**src/rtl/wb_pkg.sv**
```systemverilog
// rtl/wb_pkg.sv - shared types and defaults for the register-file write-back arbiter
package wb_pkg;
  localparam int REG_IDX_W        = 5;
  localparam int XLEN             = 32;
  localparam int DEF_DEPTH        = 4;
  localparam int DEF_STARVE_LIMIT = 8;

  typedef struct packed {
    logic                 fp;
    logic [REG_IDX_W-1:0] rd;
    logic [XLEN-1:0]      data;
  } wb_req_t;
endpackage

```
**src/rtl/regfile_wb_arbiter_if.sv**
```systemverilog
// rtl/regfile_wb_arbiter_if.sv - write-back, long-latency, issue and register-file signals
interface regfile_wb_arbiter_if;
  import wb_pkg::*;

  logic                 pipe_wb_valid;
  logic                 pipe_wb_fp;
  logic [REG_IDX_W-1:0] pipe_wb_rd;
  logic [XLEN-1:0]      pipe_wb_data;
  logic                 lu_valid;
  logic                 lu_ready;
  logic                 lu_fp;
  logic [REG_IDX_W-1:0] lu_rd;
  logic [XLEN-1:0]      lu_data;
  logic                 iss_valid;
  logic                 iss_fp;
  logic [REG_IDX_W-1:0] iss_rd;
  logic                 int_wen;
  logic                 fp_wen;
  logic [REG_IDX_W-1:0] rd_idx;
  logic [XLEN-1:0]      wr_data;
  logic [31:0]          sb_busy_int;
  logic [31:0]          sb_busy_fp;
  logic                 wb_stall_req;

  modport master (
    output pipe_wb_valid, pipe_wb_fp, pipe_wb_rd, pipe_wb_data,
    output lu_valid, lu_fp, lu_rd, lu_data, iss_valid, iss_fp, iss_rd,
    input  lu_ready, int_wen, fp_wen, rd_idx, wr_data,
    input  sb_busy_int, sb_busy_fp, wb_stall_req
  );

  modport slave (
    input  pipe_wb_valid, pipe_wb_fp, pipe_wb_rd, pipe_wb_data,
    input  lu_valid, lu_fp, lu_rd, lu_data, iss_valid, iss_fp, iss_rd,
    output lu_ready, int_wen, fp_wen, rd_idx, wr_data,
    output sb_busy_int, sb_busy_fp, wb_stall_req
  );
endinterface

```
**src/rtl/wb_fifo.sv**
```systemverilog
// rtl/wb_fifo.sv - synchronous FIFO of long-latency write-back requests
module wb_fifo
  import wb_pkg::*;
#(
  parameter int DEPTH = DEF_DEPTH
) (
  input  logic    clk,
  input  logic    rst,
  input  logic    push,
  input  wb_req_t push_data,
  input  logic    pop,
  output wb_req_t head,
  output logic    full,
  output logic    empty
);
  localparam int AW = $clog2(DEPTH);

  wb_req_t     mem [DEPTH];
  logic [AW:0] wr_ptr;
  logic [AW:0] rd_ptr;

  // Extra wrap bit distinguishes full from empty when the index bits match.
  assign empty = (wr_ptr == rd_ptr);
  assign full  = (wr_ptr[AW] != rd_ptr[AW]) && (wr_ptr[AW-1:0] == rd_ptr[AW-1:0]);
  assign head  = mem[rd_ptr[AW-1:0]];

  always_ff @(posedge clk or posedge rst) begin
    if (rst) begin
      wr_ptr <= '0;
      rd_ptr <= '0;
    end else begin
      if (push && !full)
        wr_ptr <= wr_ptr + 1'b1;
      if (pop && !empty)
        rd_ptr <= rd_ptr + 1'b1;
    end
  end

  always_ff @(posedge clk) begin
    if (push && !full)
      mem[wr_ptr[AW-1:0]] <= push_data;
  end
endmodule

```
**src/rtl/regfile_wb_arbiter.sv**
```systemverilog
// rtl/regfile_wb_arbiter.sv - merges pipeline and long-latency write-back onto one port, tracks pending writes
module regfile_wb_arbiter
  import wb_pkg::*;
#(
  parameter int DEPTH        = DEF_DEPTH,
  parameter int STARVE_LIMIT = DEF_STARVE_LIMIT
) (
  input logic                 clk,
  input logic                 rst,
  regfile_wb_arbiter_if.slave wb
);
  localparam int CW = $clog2(STARVE_LIMIT + 1);

  wb_req_t       lu_req;
  wb_req_t       head;
  wb_req_t       owner;
  logic          fifo_full;
  logic          fifo_empty;
  logic          push;
  logic          pop;
  logic          owner_valid;
  logic [31:0]   busy_int;
  logic [31:0]   busy_fp;
  logic [31:0]   set_int;
  logic [31:0]   set_fp;
  logic [31:0]   clr_int;
  logic [31:0]   clr_fp;
  logic [CW-1:0] starve_cnt;

  assign lu_req = '{fp: wb.lu_fp, rd: wb.lu_rd, data: wb.lu_data};
  assign push   = wb.lu_valid && !fifo_full;

  wb_fifo #(.DEPTH(DEPTH)) u_fifo (
    .clk       (clk),
    .rst       (rst),
    .push      (push),
    .push_data (lu_req),
    .pop       (pop),
    .head      (head),
    .full      (fifo_full),
    .empty     (fifo_empty)
  );

  // The pipeline has no back-pressure, so it always wins the port.
  always_comb begin
    pop         = !wb.pipe_wb_valid && !fifo_empty;
    owner_valid = wb.pipe_wb_valid || !fifo_empty;
    owner       = '0;
    if (wb.pipe_wb_valid)
      owner = '{fp: wb.pipe_wb_fp, rd: wb.pipe_wb_rd, data: wb.pipe_wb_data};
    else if (!fifo_empty)
      owner = head;
  end

  assign wb.int_wen      = owner_valid && !owner.fp && (owner.rd != '0);
  assign wb.fp_wen       = owner_valid && owner.fp && (owner.rd != '0);
  assign wb.rd_idx       = owner.rd;
  assign wb.wr_data      = owner.data;
  assign wb.lu_ready     = !fifo_full;
  assign wb.sb_busy_int  = busy_int;
  assign wb.sb_busy_fp   = busy_fp;
  assign wb.wb_stall_req = (starve_cnt == CW'(STARVE_LIMIT));

  always_comb begin
    set_int = '0;
    set_fp  = '0;
    clr_int = '0;
    clr_fp  = '0;
    if (wb.iss_valid && (wb.iss_rd != '0)) begin
      if (wb.iss_fp) set_fp[wb.iss_rd]  = 1'b1;
      else           set_int[wb.iss_rd] = 1'b1;
    end
    if (pop) begin
      if (head.fp) clr_fp[head.rd]  = 1'b1;
      else         clr_int[head.rd] = 1'b1;
    end
  end

  // Set is applied after clear so a re-issue in the pop cycle keeps the bit.
  always_ff @(posedge clk or posedge rst) begin
    if (rst) begin
      busy_int <= '0;
      busy_fp  <= '0;
    end else begin
      busy_int <= (busy_int & ~clr_int) | set_int;
      busy_fp  <= (busy_fp & ~clr_fp) | set_fp;
    end
  end

  always_ff @(posedge clk or posedge rst) begin
    if (rst)
      starve_cnt <= '0;
    else if (fifo_empty || pop)
      starve_cnt <= '0;
    else if (starve_cnt != CW'(STARVE_LIMIT))
      starve_cnt <= starve_cnt + 1'b1;
  end
endmodule

```
**src/flat_wrapper.sv**
```systemverilog
// flat-port wrapper written by rule: the top's interface ports become plain ports
module regfile_wb_arbiter_flat import wb_pkg::*;
#(
  parameter int DEPTH        = DEF_DEPTH,
  parameter int STARVE_LIMIT = DEF_STARVE_LIMIT
)
  (clk, rst, wb_pipe_wb_valid, wb_pipe_wb_fp, wb_pipe_wb_rd, wb_pipe_wb_data, wb_lu_valid, wb_lu_fp, wb_lu_rd, wb_lu_data, wb_iss_valid, wb_iss_fp, wb_iss_rd, wb_lu_ready, wb_int_wen, wb_fp_wen, wb_rd_idx, wb_wr_data, wb_sb_busy_int, wb_sb_busy_fp, wb_wb_stall_req);
  regfile_wb_arbiter_if wb_i ();
  input logic clk;
  input logic rst;
  input wire logic [$bits(wb_i.pipe_wb_valid)-1:0] wb_pipe_wb_valid;
  input wire logic [$bits(wb_i.pipe_wb_fp)-1:0] wb_pipe_wb_fp;
  input wire logic [$bits(wb_i.pipe_wb_rd)-1:0] wb_pipe_wb_rd;
  input wire logic [$bits(wb_i.pipe_wb_data)-1:0] wb_pipe_wb_data;
  input wire logic [$bits(wb_i.lu_valid)-1:0] wb_lu_valid;
  input wire logic [$bits(wb_i.lu_fp)-1:0] wb_lu_fp;
  input wire logic [$bits(wb_i.lu_rd)-1:0] wb_lu_rd;
  input wire logic [$bits(wb_i.lu_data)-1:0] wb_lu_data;
  input wire logic [$bits(wb_i.iss_valid)-1:0] wb_iss_valid;
  input wire logic [$bits(wb_i.iss_fp)-1:0] wb_iss_fp;
  input wire logic [$bits(wb_i.iss_rd)-1:0] wb_iss_rd;
  output wire logic [$bits(wb_i.lu_ready)-1:0] wb_lu_ready;
  output wire logic [$bits(wb_i.int_wen)-1:0] wb_int_wen;
  output wire logic [$bits(wb_i.fp_wen)-1:0] wb_fp_wen;
  output wire logic [$bits(wb_i.rd_idx)-1:0] wb_rd_idx;
  output wire logic [$bits(wb_i.wr_data)-1:0] wb_wr_data;
  output wire logic [$bits(wb_i.sb_busy_int)-1:0] wb_sb_busy_int;
  output wire logic [$bits(wb_i.sb_busy_fp)-1:0] wb_sb_busy_fp;
  output wire logic [$bits(wb_i.wb_stall_req)-1:0] wb_wb_stall_req;
  assign wb_i.pipe_wb_valid = wb_pipe_wb_valid;
  assign wb_i.pipe_wb_fp = wb_pipe_wb_fp;
  assign wb_i.pipe_wb_rd = wb_pipe_wb_rd;
  assign wb_i.pipe_wb_data = wb_pipe_wb_data;
  assign wb_i.lu_valid = wb_lu_valid;
  assign wb_i.lu_fp = wb_lu_fp;
  assign wb_i.lu_rd = wb_lu_rd;
  assign wb_i.lu_data = wb_lu_data;
  assign wb_i.iss_valid = wb_iss_valid;
  assign wb_i.iss_fp = wb_iss_fp;
  assign wb_i.iss_rd = wb_iss_rd;
  assign wb_lu_ready = wb_i.lu_ready;
  assign wb_int_wen = wb_i.int_wen;
  assign wb_fp_wen = wb_i.fp_wen;
  assign wb_rd_idx = wb_i.rd_idx;
  assign wb_wr_data = wb_i.wr_data;
  assign wb_sb_busy_int = wb_i.sb_busy_int;
  assign wb_sb_busy_fp = wb_i.sb_busy_fp;
  assign wb_wb_stall_req = wb_i.wb_stall_req;
  regfile_wb_arbiter #(.DEPTH(DEPTH), .STARVE_LIMIT(STARVE_LIMIT)) u_core (.clk(clk), .rst(rst), .wb(wb_i));
endmodule
```
**config.mk**
```make
export PLATFORM = asap7
export DESIGN_NAME = regfile_wb_arbiter_flat
export DESIGN_NICKNAME = d
export VERILOG_FILES = /design/src/rtl/wb_pkg.sv /design/src/rtl/regfile_wb_arbiter_if.sv /design/src/rtl/wb_fifo.sv /design/src/rtl/regfile_wb_arbiter.sv /design/src/flat_wrapper.sv
export SDC_FILE = /design/constraint.sdc
export NUM_CORES = 1
export LEC_CHECK = 0
export BUFFER_PORTS_ARGS = -buffer_cell BUFx4_ASAP7_75t_R
export CORE_ASPECT_RATIO = 1.75
export CORE_UTILIZATION = 40
export CORNER = WC
export CTS_CLUSTER_SIZE = 28
export DETAILED_ROUTE_END_ITERATION = 10
export GPL_TIMING_DRIVEN = 0
export MAX_ROUTING_LAYER = M5
export SETUP_SLACK_MARGIN = 20.0
export SYNTH_ARGS = -nofsm -noshare
export SYNTH_HDL_FRONTEND = slang
export SYNTH_SLANG_ARGS = --single-unit
```
**constraint.sdc**
```tcl
# times in ps, capacitances in fF
create_clock -name clk -period 445 [get_ports clk]
set_input_delay 22.25 -clock clk [delete_from_list [all_inputs] [get_ports clk]]
set_output_delay 22.25 -clock clk [all_outputs]
set_load 0.5 [all_outputs]
```
== Word level (Yosys, flattened, before mapping) ==
Memories as Yosys holds them, arrays and structs flattened.
Index checks and enable logic that the tools add are counted.
Word-level totals
  register bits: 74
  latch bits: 0
  bits in writable memories: 152
  memory bits (read-only): 0
  input bits: 87
  output and inout bits: 105
  memories: 1
Memory list
  u_core.u_fifo.mem: depth 4, width 38, rd ports 1, clocked after Yosys merged registers in 0, wr ports 1, line wb_fifo.sv:18  | wb_req_t mem [DEPTH];
Operators by class
  add/sub/neg operators: 3
  $mul: 0
  divide/modulo/power cells: 0
  order comparisons: 4
  equality and inequality tests: 5
  shift operators: 0
  multiplexer cells: 18
  bitwise operators: 6
  reduce and logical (&&, ||, !) cells: 21
Operator list (number)
  32-bit 2-to-1 mux: 8
  38-bit 2-to-1 mux: 2
  32-bit AND: 2
  32-bit NOT: 2
  32-bit OR: 2
  1-bit logical AND: 12
  5-bit by 6-bit less-than comparator with 1-bit output (second input constant): 2
  1-bit demux with 5-bit select: 2
  5-bit by 1-bit greater-or-equal comparator with 1-bit output (second input constant): 2
  5-bit nonzero test: 2
  4-bit 2-to-1 mux: 2
  3-bit by 1-bit adder with 3-bit output (second input constant): 2
  4-bit by 1-bit adder with 4-bit output (second input constant): 1
  4-bit == test (second input constant): 1
  1-bit logical NOT: 4
  1-bit 2-to-1 mux: 4
  4-bit inequality test (second input constant): 1
  3-bit == test: 1
  2-bit == test: 1
  1-bit logical OR: 2
  2-bit nonzero test: 1
  1-bit inequality test: 1

== Depth between registers and ports, before layout ==
Gate-level depths: netlist of run 1.
An unclocked memory read counts as a cell.
  depth in word-level cells: 10
  depth in mapped cells: 8
  mapped depth without buffers: 5

== Modules after synthesis ==
From an unflattened synthesis of run 1, not the netlist that was laid out.
Unflattened totals
  cells, all modules: 1286
  area total of the unflattened synthesis: 162.625 um^2
Modules (own cells, without submodules)
  wb_fifo: instances 1, cells each 879, area each 107.032 um^2
  regfile_wb_arbiter: instances 1, cells each 407, area each 55.594 um^2

== Worst setup path after synthesis of run 1 ==
Ideal clock, no wire load.
  path type: register -> register
  start: register u_core.u_fifo.rd_ptr[1]
  end: register u_core.u_fifo.wr_ptr[1]
  data arrival time: 457.4 ps
  path slack: -46.3 ps
  cell stages (with the launch flop): 8
  clock period less this slack: 491.3 ps
  path through: DFFASRHQNx1 BUFx12f XOR2x1 OA31x2 NAND3x1 BUFx3 BUFx2 AND2x2
Between the ends
  longest elaborated chain between the ends: 5
Ends and longest elaborated chain
  start: declaration: line wb_fifo.sv:20  | logic [AW:0] rd_ptr;
  start signal: assignment: line wb_fifo.sv:35  | rd_ptr <= rd_ptr + 1'b1;
  2-bit == test (*): line wb_fifo.sv:24  | assign full = (wr_ptr[AW] != rd_ptr[AW]) && (wr_ptr[AW-1:0] == rd_ptr[AW-1:0]);
  1-bit logical AND (*): line wb_fifo.sv:24
  1-bit logical NOT (*): line wb_fifo.sv:32, regfile_wb_arbiter.sv:31
  1-bit logical AND: line regfile_wb_arbiter.sv:31  | assign push = wb.lu_valid && !fifo_full;
  1-bit logical AND (*): line wb_fifo.sv:32  | if (push && !full)
  end signal: assignment: line wb_fifo.sv:33  | wr_ptr <= wr_ptr + 1'b1;
  end: declaration: line wb_fifo.sv:19  | logic [AW:0] wr_ptr;
Every way passes the cells marked *; elsewhere a longest branch is shown, timed or not.
A chain may end at the register's enable or synchronous reset.

== Worst setup path in the final report of run 1 ==
  start: register u_core.u_fifo.rd_ptr[1]
  end: output wb_int_wen
Between the ends
  longest elaborated chain between the ends: 6
  elaborated cells on any way between the ends: 10
Ends and longest elaborated chain
  parallel branches: the longest is 5 deep, another holds memory 4 x 38 bit
  1-bit logical AND (*): line regfile_wb_arbiter.sv:55  | assign wb.int_wen = owner_valid && !owner.fp && (owner.rd != '0);
  end: declaration: line flat_wrapper.sv:23  | output wire logic [$bits(wb_i.int_wen)-1:0] wb_int_wen;
Mark *: on every way between the ends.

==> results of run 1 <==
-- cells in the mapped netlist, types with 2 or more instances --
cell | instances | share of area
AND2x2 | 14 | 0.0074
AND3x1 | 16 | 0.0084
AND4x1 | 7 | 0.0043
AO211x2 | 11 | 0.015
AO21x1 | 116 | 0.061
AO221x1 | 26 | 0.023
AO22x1 | 30 | 0.024
AO22x2 | 7 | 0.0061
AOI211x1 | 8 | 0.0084
BUFx12f | 3 | 0.0047
BUFx2 | 68 | 0.030
BUFx3 | 14 | 0.0074
BUFx4f | 3 | 0.0021
BUFx6f | 3 | 0.0026
DFFASRHQNx1 | 74 | 0.17
DFFHQNx1 | 152 | 0.27
INVx1 | 145 | 0.038
NAND2x1 | 145 | 0.076
NAND3x1 | 3 | 0.0029
NOR2x1 | 88 | 0.046
OA211x2 | 102 | 0.072
OA21x2 | 91 | 0.056
OA31x2 | 13 | 0.017
OAI21x1 | 2 | 0.0014
OR2x2 | 9 | 0.0047
OR3x1 | 5 | 0.0026
OR4x1 | 35 | 0.021
OR5x1 | 6 | 0.0042
XNOR2x2 | 7 | 0.0068
XOR2x2 | 3 | 0.0029
-- cell usage in the layout, fill, tap and decap left out, types with 3 or more instances in the layout --
| cell type | instances |
|---|---|
| AND2x2 | 10 |
| AND2x4 | 4 |
| AND3x1 | 16 |
| AND4x1 | 7 |
| AO211x2 | 11 |
| AO21x1 | 116 |
| AO221x1 | 26 |
| AO22x1 | 30 |
| AO22x2 | 7 |
| AOI211x1 | 8 |
| BUFx12f | 34 |
| BUFx16f | 14 |
| BUFx2 | 123 |
| BUFx3 | 20 |
| BUFx4 | 185 |
| BUFx4f | 19 |
| BUFx6f | 48 |
| BUFx8 | 4 |
| DFFASRHQNx1 | 74 |
| DFFHQNx1 | 152 |
| INVx1 | 144 |
| INVx3 | 3 |
| NAND2x1 | 140 |
| NAND2x2 | 5 |
| NAND3x2 | 3 |
| NOR2x1 | 66 |
| NOR2x2 | 22 |
| OA211x2 | 102 |
| OA21x2 | 91 |
| OA31x2 | 13 |
| OR2x2 | 9 |
| OR3x1 | 4 |
| OR4x1 | 35 |
| OR5x1 | 6 |
| TIEHIx1 | 74 |
| XNOR2x2 | 7 |
| XOR2x2 | 3 |
-- final cells by class --
type,count,area [sq um],share of cell area
Buffer,91,14.2,0.0633
Clock buffer,19,5.18,0.0231
Clock inverter,5,0.642,0.00286
Inverter,147,6.56,0.0293
Multi-Input combinational cell,752,82.1,0.366
Sequential cell,226,72.4,0.323
Tap cell,198,5.77,0.0257
Tie cell,74,3.24,0.0144
Timing Repair Buffer,339,34.2,0.153
-- per-stage QoR --
stage	power, mW	cells
final	3.29	1851
after global routing	3.39	1851
after CTS	3.10	1808
after detailed placement	2.60	1679
after global placement	2.59	1677
after floorplan	2.22	1289
-- where the power goes --
group	switching (mW)	internal, mW	leakage (nW)
clock network	0.171	0.195	118
registers	0.147	0.840	666
logic	0.843	1.09	1920
-- logic make-up after synthesis --
group | Yosys count | synth area share
flops | 226 | 0.435
buf+inv | 238 | 0.0856
simple gates | 331 | 0.181
other cells | 1 | 0.000263
xor+xnor | 11 | 0.0107
compound gates | 409 | 0.287
-- timing repair --
item / in CTS / in global routing
hold buffers: 82 / 0
setup endpoints to repair: 263 / 259
resized for setup: 124 / 141
endpoints found under the hold margin: 181 / 0
gates cloned: 3 / 13
pin swaps: 12 / 22
setup buffers: 20 / 31
-- worst min-delay path: stages --
cell	delay (ps)
BUFx4	38
AND3x1	44
AO22x1	42
-- flip-flops by register name, indices dropped and copies added, names as in the netlist --
name / flops
u_core.u_fifo.rd_ptr: 3
u_core.starve_cnt: 4
u_core.wb.sb_busy_fp: 32
u_core.u_fifo.wr_ptr: 3
u_core.u_fifo.mem: 152
u_core.wb.sb_busy_int: 32
-- metal layers --
metal / vias to the layer above / track usage / wire length, microns
M3: 699 / 0.250 / 2580
M4: 104 / 0.0198 / 349
M2: 7347 / 0.220 / 1650
M1: 4963 / - / -
M7: - / - / 0
M5: 0 / 0.0228 / 157
M6: 0 / - / 0
-- worst max-delay path by stage --
stage,endpoint,startpoint,cells past startpoint,slack (ps)
floorplan,u_core.wb.sb_busy_fp[4],u_core.u_fifo.rd_ptr[1],7,-31
global placement,wb_int_wen,u_core.u_fifo.rd_ptr[0],9,-101
detailed placement,wb_int_wen,u_core.u_fifo.rd_ptr[0],9,-100
CTS,wb_int_wen,u_core.u_fifo.rd_ptr[1],9,-150
global route,wb_int_wen,u_core.u_fifo.rd_ptr[1],8,-163
finish,wb_int_wen,u_core.u_fifo.rd_ptr[1],8,-148
==> flow_summary_export.csv, run 1 <==
group,metric,value,unit
outcome,status,"finished with violations",
outcome,violations,"setup timing",
clock_tree,numCtsBuffers,14,
placed_design,globalplace.congestion,0.652,
power_and_ir_drop,pwr_density_cell,14700,nW/um^2
sta,final-max-slew-violation-count,0,
min_path,hold_depth,3,
route,wl_per_cell,2.56,microns
route,first_pass_iters,4,
clock_tree,clock_latency,118,ps
synth,ys_warn_count,1,
worst_setup_path,critPathTopFamily,"buffers and inverters",
worst_setup_path,worstSetupStartpointType,"register",
clock_tree,htreeDepth,1,
route,ant_nets,0,
cells_and_area,final_util,0.547,
floorplanning,die_h,29.0,microns
worst_setup_path,reg2reg_to,"u_core.u_fifo.mem[2][26]",
sta,worstMarginPinSlew,160,ps
cells_and_area,drive_above_1_share,0.454,
placed_design,dp_slack,-100,ps
synth,synth-seq-cells,226,
clock_tree,clk_path_buf_depth,3,
synth,syn_inst,1216,
worst_setup_path,critical_path_arrival,570,ps
worst_setup_path,reg2regPathDepth,12,
worst_setup_path,critPathBufInv,4,
sta,fin_skew,12.3,ps
sta,setup_viol,258,
worst_setup_path,cpPeakStageDelay,93,ps
route,route.final.wire_length,4.74,mm
synth,avgSynthCellArea,0.137,sq um
floorplanning,rows,99,
grt,grt_pass1_wl,6.75,mm
grt,overflow,0,
sta,rsz0062_at_grt,"true",
cells_and_area,nets,1732,
cells_and_area,final_cell_area,224,sq um
sta,fmax,1690,MHz
cells_and_area,fillers,2103,
synth,synth_area,166,sq um
clock_tree,cts.clk_slew.worst_paths,25,ps
route,drt-initial-drc-count,279,
floorplanning,die_area,504,sq um
min_path,min-delay-start,"wb_iss_valid",
floorplanning,fp.dieW,17.4,microns
clock_tree,cts_sinks,226,
worst_setup_path,worstSetupEndpointType,"output port",
min_path,min_to,"u_core.wb.sb_busy_int[24]",
placed_design,place_area,196,sq um
grt,grt_usage,0.139,
route,drc,0,
sta,tns,-20150,ps
worst_setup_path,slowest_stage,"DFFASRHQNx1",
sta,whs,5.88,ps
sta,setup_ws,-148,ps
clock_tree,root_buffer,"BUFx8",
worst_setup_path,r2r_start,"u_core.u_fifo.rd_ptr[1]",
placed_design,io_buffer_count,190,
worst_setup_path,path_common_cell,"BUFx6f",
synth,ys.flop_type,"DFFHQNx1",
sta,fin_crit_sh,1.33,
sta,min_period,593,ps
sta,hold_viol,0,
power_and_ir_drop,ir_drop,0.00487,V
worst_setup_path,path_cells,"BUFx6f -> BUFx6f -> OA211x2 -> OR4x2 -> BUFx6f -> AO21x1 -> OA22x2 -> BUFx6f",
flow_run,drv_cap,0,
worst_setup_path,crit_fanout,10,
synth,yosysSeqAreaShare,0.435,
worst_setup_path,crit_type,"reg2out",
cells_and_area,antenna_cells,0,
min_path,hold_path.class,"in2reg",
placed_design,hpwl,3.34,mm
power_and_ir_drop,p_leak,2700,nW
sta,relSlewSlack,0.501,
synth,ys_types,40,
worst_setup_path,reg2reg_slack,-116,ps
floorplanning,start_util,0.405,
cells_and_area,area_growth,34.9,%
synth,synthArstFlopShare,0.327,
route,route.vias.total,13113,
clock_tree,cts_tree,"built",
grt,grt_max_degree,30,
grt,grt_pass1_vias,12087,
route,viasPerCell,7.08,
floorplanning,core,410,sq um
floorplanning,ioPinCount,192,
worst_setup_path,cp.required,423,ps
Note: power is estimated with default switching activity, not from simulation.
==> run 2: changes to the inputs <==
--- a/config.mk
+++ b/config.mk
@@ -13,6 +13,7 @@
 export DETAILED_ROUTE_END_ITERATION = 10
 export GPL_TIMING_DRIVEN = 0
 export MAX_ROUTING_LAYER = M5
+export RECOVER_POWER = 50
 export SETUP_SLACK_MARGIN = 20.0
 export SYNTH_ARGS = -nofsm -noshare
 export SYNTH_HDL_FRONTEND = slang
==> constraint.sdc (replaced) <==
# times in ps, capacitances in fF
create_clock -name clk -period 445 [get_ports clk]
set_input_delay 89 -clock clk [delete_from_list [all_inputs] [get_ports clk]]
set_output_delay 89 -clock clk [all_outputs]
set_load 0.5 [all_outputs]
==> flow_summary_export.csv, run 2 (synthesis results as in run 1) <==
group,metric,value,unit
worst_setup_path,worstSetupEndpointType,"output port",
floorplanning,core,410,sq um
grt,overflow,0,
route,route.final.wire_length,4.63,mm
clock_tree,root_buffer,"BUFx8",
grt,grt_pass1_wl,6.68,mm
grt,grt_max_degree,31,
cells_and_area,area_growth,31.2,%
route,route.vias.total,12744,
floorplanning,start_util,0.405,
cells_and_area,register_area,72.4,sq um
clock_tree,cts_sinks,226,
cells_and_area,antenna_cells,0,
cells_and_area,final_util,0.532,
worst_setup_path,cp.depth,9,
sta,setup_viol,259,
cells_and_area,final_cell_mix,"BUFx4, DFFHQNx1, INVx1",
clock_tree,numCtsBuffers,13,
floorplanning,rows,99,
cells_and_area,multiInputGateArea,80.7,sq um
sta,worstMarginPinSlew,256,ps
worst_setup_path,r2r_start,"u_core.u_fifo.rd_ptr[0]",
worst_setup_path,reg2regPathDepth,13,
floorplanning,die_area,504,sq um
cells_and_area,nets,1662,
worst_setup_path,crit_fanout,5,
route,drt-initial-drc-count,229,
sta,final-max-slew-violation-count,0,
worst_setup_path,cp.required,356,ps
placed_design,io_buffer_count,190,
sta,setup_ws,-204,ps
sta,fmax,1540,MHz
power_and_ir_drop,ir_drop,0.00522,V
clock_tree,htreeDepth,1,
route,drc,0,
placed_design,hpwl,3.30,mm
worst_setup_path,critical_path_arrival,560,ps
grt,grt_pass1_vias,11491,
worst_setup_path,slowest_stage,"DFFASRHQNx1",
route,viasPerCell,7.16,
cells_and_area,fillers,2109,
clock_tree,cts_tree,"built",
worst_setup_path,crit_type,"reg2out",
sta,rsz0062_at_grt,"true",
worst_setup_path,reg2reg_slack,-138,ps
worst_setup_path,reg2reg_to,"u_core.wb.sb_busy_fp[7]",
sta,hold_viol,0,
clock_tree,clk_path_buf_depth,3,
cells_and_area,final_common_cell,"BUFx4",
floorplanning,ioPinCount,192,
placed_design,dp_slack,-166,ps
floorplanning,fp.dieW,17.4,microns
outcome,status,"finished with violations",
worst_setup_path,critPathBufInv,4,
power_and_ir_drop,p_leak,2610,nW
worst_setup_path,critPathLaunch,"u_core.u_fifo.rd_ptr[1]",
power_and_ir_drop,pwr_density_cell,15200,nW/um^2
worst_setup_path,critPathTopFamily,"compound AO/OA/AOI/OAI gates",
sta,tns,-18861,ps
sta,whs,18.0,ps
floorplanning,die_h,29.0,microns
cells_and_area,fin_cells,1779,
clock_tree,clock_latency,118,ps
worst_setup_path,cp-endpoint,"wb_int_wen",
cells_and_area,largest_reg_flops,152,
sta,fin_crit_sh,1.46,
flow_run,drv_cap,0,
route,ant_nets,0,
worst_setup_path,path_common_cell,"BUFx6f",
grt,grt_usage,0.139,
placed_design,place_inst,1679,
placed_design,globalplace.congestion,0.651,
sta,fin_skew,12.4,ps
worst_setup_path,path_cells,"BUFx6f -> BUFx12f -> NAND2x1 -> OA211x2 -> OR4x2 -> BUFx6f -> AO21x1 -> OA22x2 -> BUFx6f",
sta,relSlewSlack,0.201,
sta,min_period,649,ps
worst_setup_path,worstSetupStartpointType,"register",
route,wl_per_cell,2.60,microns
outcome,violations,"setup timing",
min_path,hold_path.class,"in2reg",
route,first_pass_iters,4,
cells_and_area,drive_above_1_share,0.416,
worst_setup_path,cpPeakStageDelay,87,ps
clock_tree,cts.clk_slew.worst_paths,30,ps
[run 2: cell count changes in the layout (fill, tap and decap cells not counted), sizes merged]
| cell | previous run | this run |
|---|---|---|
| CKINVDC | 1 | 0 |
| NAND3 | 4 | 3 |
| INV | 151 | 153 |
| BUF | 449 | 376 |
| OR3 | 5 | 6 |
[run 2: stage by stage]
step / total power [mW] / cell area (sq um)
after CTS: 3.18 / 213
after global routing: 3.42 / 218
after global placement: 2.62 / 197
after floorplan: 2.25 / 172
final: 3.31 / 218
after detailed placement: 2.63 / 198
[run 2: worst min-delay path by stage]
stage                                            to  cells past startpoint                     start
after floorplan             u_core.u_fifo.mem[2][0]                      2   u_core.u_fifo.mem[2][0]
after global placement      u_core.u_fifo.mem[3][4]                      2   u_core.u_fifo.mem[3][4]
after detailed placement   u_core.u_fifo.mem[2][29]                      2  u_core.u_fifo.mem[2][29]
after CTS                 u_core.wb.sb_busy_int[21]                      2                       rst
after global routing       u_core.u_fifo.mem[0][33]                      2               wb_lu_rd[1]
final                       u_core.u_fifo.mem[1][7]                      2             wb_lu_data[7]
[run 2: power breakdown]
part           total, mW  switching [mW]  internal (mW)
clock              0.346           0.167          0.179
sequential         0.979           0.139          0.839
combinational       1.98           0.843           1.14
total               3.31            1.15           2.16
[run 2: routing by layer]
metal | vias to the layer above | GRT usage | wire length [microns]
M7 | - | - | 0
M6 | 0 | - | 0
M5 | 0 | 0.0246 | 146
M4 | 96 | 0.0234 | 367
M3 | 712 | 0.244 | 2470
M2 | 7115 | 0.220 | 1640
M1 | 4821 | - | -
[run 2: final cells by class]
| type | instances | share of cell area |
|---|---|---|
| multi-input cells | 752 | 0.370 |
| flip-flops and latches | 226 | 0.332 |
| repair buffers | 270 | 0.130 |
| plain buffers | 91 | 0.0729 |
| inverters | 147 | 0.0302 |
| well taps | 198 | 0.0265 |
| clock buffers | 15 | 0.0211 |
| tie cells | 74 | 0.0148 |
| clock inverters | 6 | 0.00227 |
[run 2: timing repair]
action / CTS / global route
resized for setup: 187 / 88
endpoints found under the hold margin: 0 / 3
gates cloned: 7 / 7
hold buffers: 0 / 1
pin swaps: 26 / 39
setup buffers: 37 / 27
endpoints found under the setup margin: 264 / 265
==> run 3: changes to the inputs <==
--- a/config.mk
+++ b/config.mk
@@ -6,7 +6,6 @@
 export NUM_CORES = 1
 export LEC_CHECK = 0
 export BUFFER_PORTS_ARGS = -buffer_cell BUFx4_ASAP7_75t_R
-export CORE_ASPECT_RATIO = 1.75
 export CORE_UTILIZATION = 40
 export CORNER = WC
 export CTS_CLUSTER_SIZE = 28
@@ -14,7 +13,7 @@
 export GPL_TIMING_DRIVEN = 0
 export MAX_ROUTING_LAYER = M5
 export RECOVER_POWER = 50
-export SETUP_SLACK_MARGIN = 20.0
+export SETUP_SLACK_MARGIN = 50.0
 export SYNTH_ARGS = -nofsm -noshare
 export SYNTH_HDL_FRONTEND = slang
 export SYNTH_SLANG_ARGS = --single-unit
==> flow_summary_export.csv, run 3 (synthesis results as in run 1) <==
group,metric,value,unit
worst_setup_path,crit_fanout,10,
clock_tree,clk_path_buf_depth,3,
grt,grt_pass1_wl,6.68,mm
sta,hold_viol,0,
route,viasPerCell,7.32,
sta,worstMarginPinSlew,260,ps
route,route.m3.wl,2.12,mm
worst_setup_path,worstSetupStartpointType,"register",
clock_tree,cts_sinks,226,
sta,fin_crit_sh,1.53,
worst_setup_path,critPathBufInv,4,
cells_and_area,final_cell_mix,"BUFx4, DFFHQNx1, INVx1",
cells_and_area,antenna_cells,0,
min_path,hold_path.class,"in2reg",
floorplanning,fp.dieW,22.4,microns
clock_tree,cts_tree,"built",
power_and_ir_drop,p_seq_frac,0.306,
route,m4_length,388,microns
clock_tree,numCtsBuffers,29,
floorplanning,ioPinCount,192,
power_and_ir_drop,switching_share,0.346,
placed_design,globalplace.congestion,0.613,
cells_and_area,final_common_cell,"BUFx4",
clock_tree,clock_latency,149,ps
clock_tree,htreeDepth,1,
power_and_ir_drop,fin_total_pwr,3.21,mW
grt,overflow,0,
route,drc,0,
route,wl_per_cell,2.53,microns
grt,grt_max_degree,31,
grt,grt_usage,0.137,
power_and_ir_drop,pwr_density_cell,14800,nW/um^2
flow_run,drv_cap,0,
power_and_ir_drop,p_leak,2550,nW
worst_setup_path,critical_path_arrival,590,ps
route,route.final.wire_length,4.48,mm
worst_setup_path,cp.required,356,ps
floorplanning,start_util,0.403,
outcome,status,"finished with violations",
sta,setup_ws,-234,ps
sta,final-max-slew-violation-count,0,
power_and_ir_drop,p_int,2.10,mW
worst_setup_path,cpPeakStageDelay,93,ps
worst_setup_path,worstSetupEndpointType,"output port",
sta,relSlewSlack,0.186,
clock_tree,root_buffer,"BUFx4",
grt,grt_pass1_vias,11778,
worst_setup_path,path_common_cell,"BUFx6f",
route,drt-initial-drc-count,283,
worst_setup_path,crit_type,"reg2out",
route,first_pass_iters,5,
route,route.vias.total,12980,
sta,fin_skew,13.9,ps
worst_setup_path,slowest_stage,"DFFASRHQNx1",
route,ant_nets,0,
cells_and_area,nets,1695,
clock_tree,cts.clk_slew.worst_paths,24,ps
cells_and_area,fillers,2172,
floorplanning,core,412,sq um
route,wl_m2,1.82,mm
power_and_ir_drop,pwr-share-comb,0.578,
worst_setup_path,critPathTopFamily,"buffers and inverters",
sta,min_period,679,ps
sta,fmax,1470,MHz
placed_design,io_buffer_count,190,
sta,rsz0062_at_grt,"true",
cells_and_area,area_growth,29.9,%
power_and_ir_drop,ir_drop,0.00441,V
floorplanning,die_h,22.4,microns
power_and_ir_drop,power_switching,1.11,mW
placed_design,hpwl,3.13,mm
sta,setup_viol,261,
power_and_ir_drop,p_clk_frac,0.116,
worst_setup_path,path_cells,"BUFx6f -> BUFx3 -> XNOR2x2 -> NAND3x2 -> BUFx6f -> OA211x2 -> AO21x1 -> BUFx4",
cells_and_area,final_util,0.524,
floorplanning,rows,75,
floorplanning,die_area,501,sq um
sta,tns,-23596,ps
cells_and_area,largest_reg_flops,152,
outcome,violations,"setup timing",
cells_and_area,drive_above_1_share,0.431,
run 3: cell count changes in the layout (fill, tap and decap cells not counted), moves of 5 or more:
cell	change
BUFx8	+23
BUFx4	+32
BUFx2	+47
BUFx3	+5
BUFx16f	-10
BUFx6f	-16
BUFx4f	-22
BUFx12f	-10
run 3: worst paths after layout:
check	startpoint	to	slack, ps	cells after the start
worst max register to register	u_core.u_fifo.rd_ptr[1]	u_core.wb.sb_busy_int[12]	-116	10
worst max-delay path	u_core.u_fifo.rd_ptr[1]	wb_wr_data[1]	-234	8
max in group asynchronous	rst	u_core.wb.sb_busy_int[2]	157	5
worst min register to register	u_core.u_fifo.mem[2][20]	u_core.u_fifo.mem[2][20]	98	2
min in group asynchronous	rst	u_core.wb.sb_busy_fp[11]	74	4
worst min-delay path	wb_lu_data[29]	u_core.u_fifo.mem[0][29]	16	3
run 3: worst reg2reg max path, stage by stage (launching register included):
cell and delay [ps]:
DFFASRHQNx1 87, BUFx6f 39, BUFx3 30, XNOR2x2 60
BUFx3 32, AO31x2 36, BUFx6f 30, OR3x2 79
BUFx3 43, OR5x1 66, AO22x1 43
run 3: power by group through the flow:
stage	sequential, mW	combinational, mW	clock, mW
final	0.981	1.85	0.372
after global routing	0.993	1.93	0.392
after CTS	0.980	1.80	0.375
after detailed placement	0.996	1.63	0
after global placement	0.995	1.62	0
after floorplan	0.984	1.27	0
run 3: final cells by class:
type,instances,area [sq um],area share
plain buffers,91,14.0,0.0649
clock buffers,45,6.34,0.0294
clock inverters,2,0.117,0.000540
inverters,147,6.55,0.0303
multi-input cells,751,80.6,0.373
flip-flops and latches,226,72.4,0.335
well taps,150,4.37,0.0203
tie cells,74,3.24,0.0150
repair buffers,288,28.3,0.131
run 3: through the flow:
| stage | cell area, sq um | hold WS, ps | std cells | setup slack, ps |
|---|---|---|---|---|
| 6_report | 216 | 15.6 | 1774 | -234 |
| 5_1_grt | 216 | 2.20 | 1774 | -256 |
| 4_1_cts | 214 | 8.88 | 1759 | -236 |
| 3_5_place_dp | 196 | 96.9 | 1631 | -159 |
| 3_3_place_gp | 196 | 97.2 | 1629 | -159 |
| 2_1_floorplan | 172 | 95.1 | 1289 | -84.1 |
run 3: timing repair:
| item | in CTS | in global routing |
|---|---|---|
| setup buffers | 35 | 13 |
| gates resized for setup | 143 | 37 |
| hold endpoints to repair | 170 | 0 |
| setup endpoints to repair | 295 | 330 |
| hold buffers | 40 | 0 |
| pin swaps | 22 | 9 |
| cloned | 6 | 2 |
run 3: routing by layer:
layer / global-route usage / share of wire / vias to the layer above
M1: - / - / 4895
M2: 0.254 / 0.41 / 7186
M3: 0.210 / 0.47 / 757
M4: 0.0238 / 0.087 / 142
M5: 0.0258 / 0.034 / 0
M6: - / 0 / 0
M7: - / 0 / -
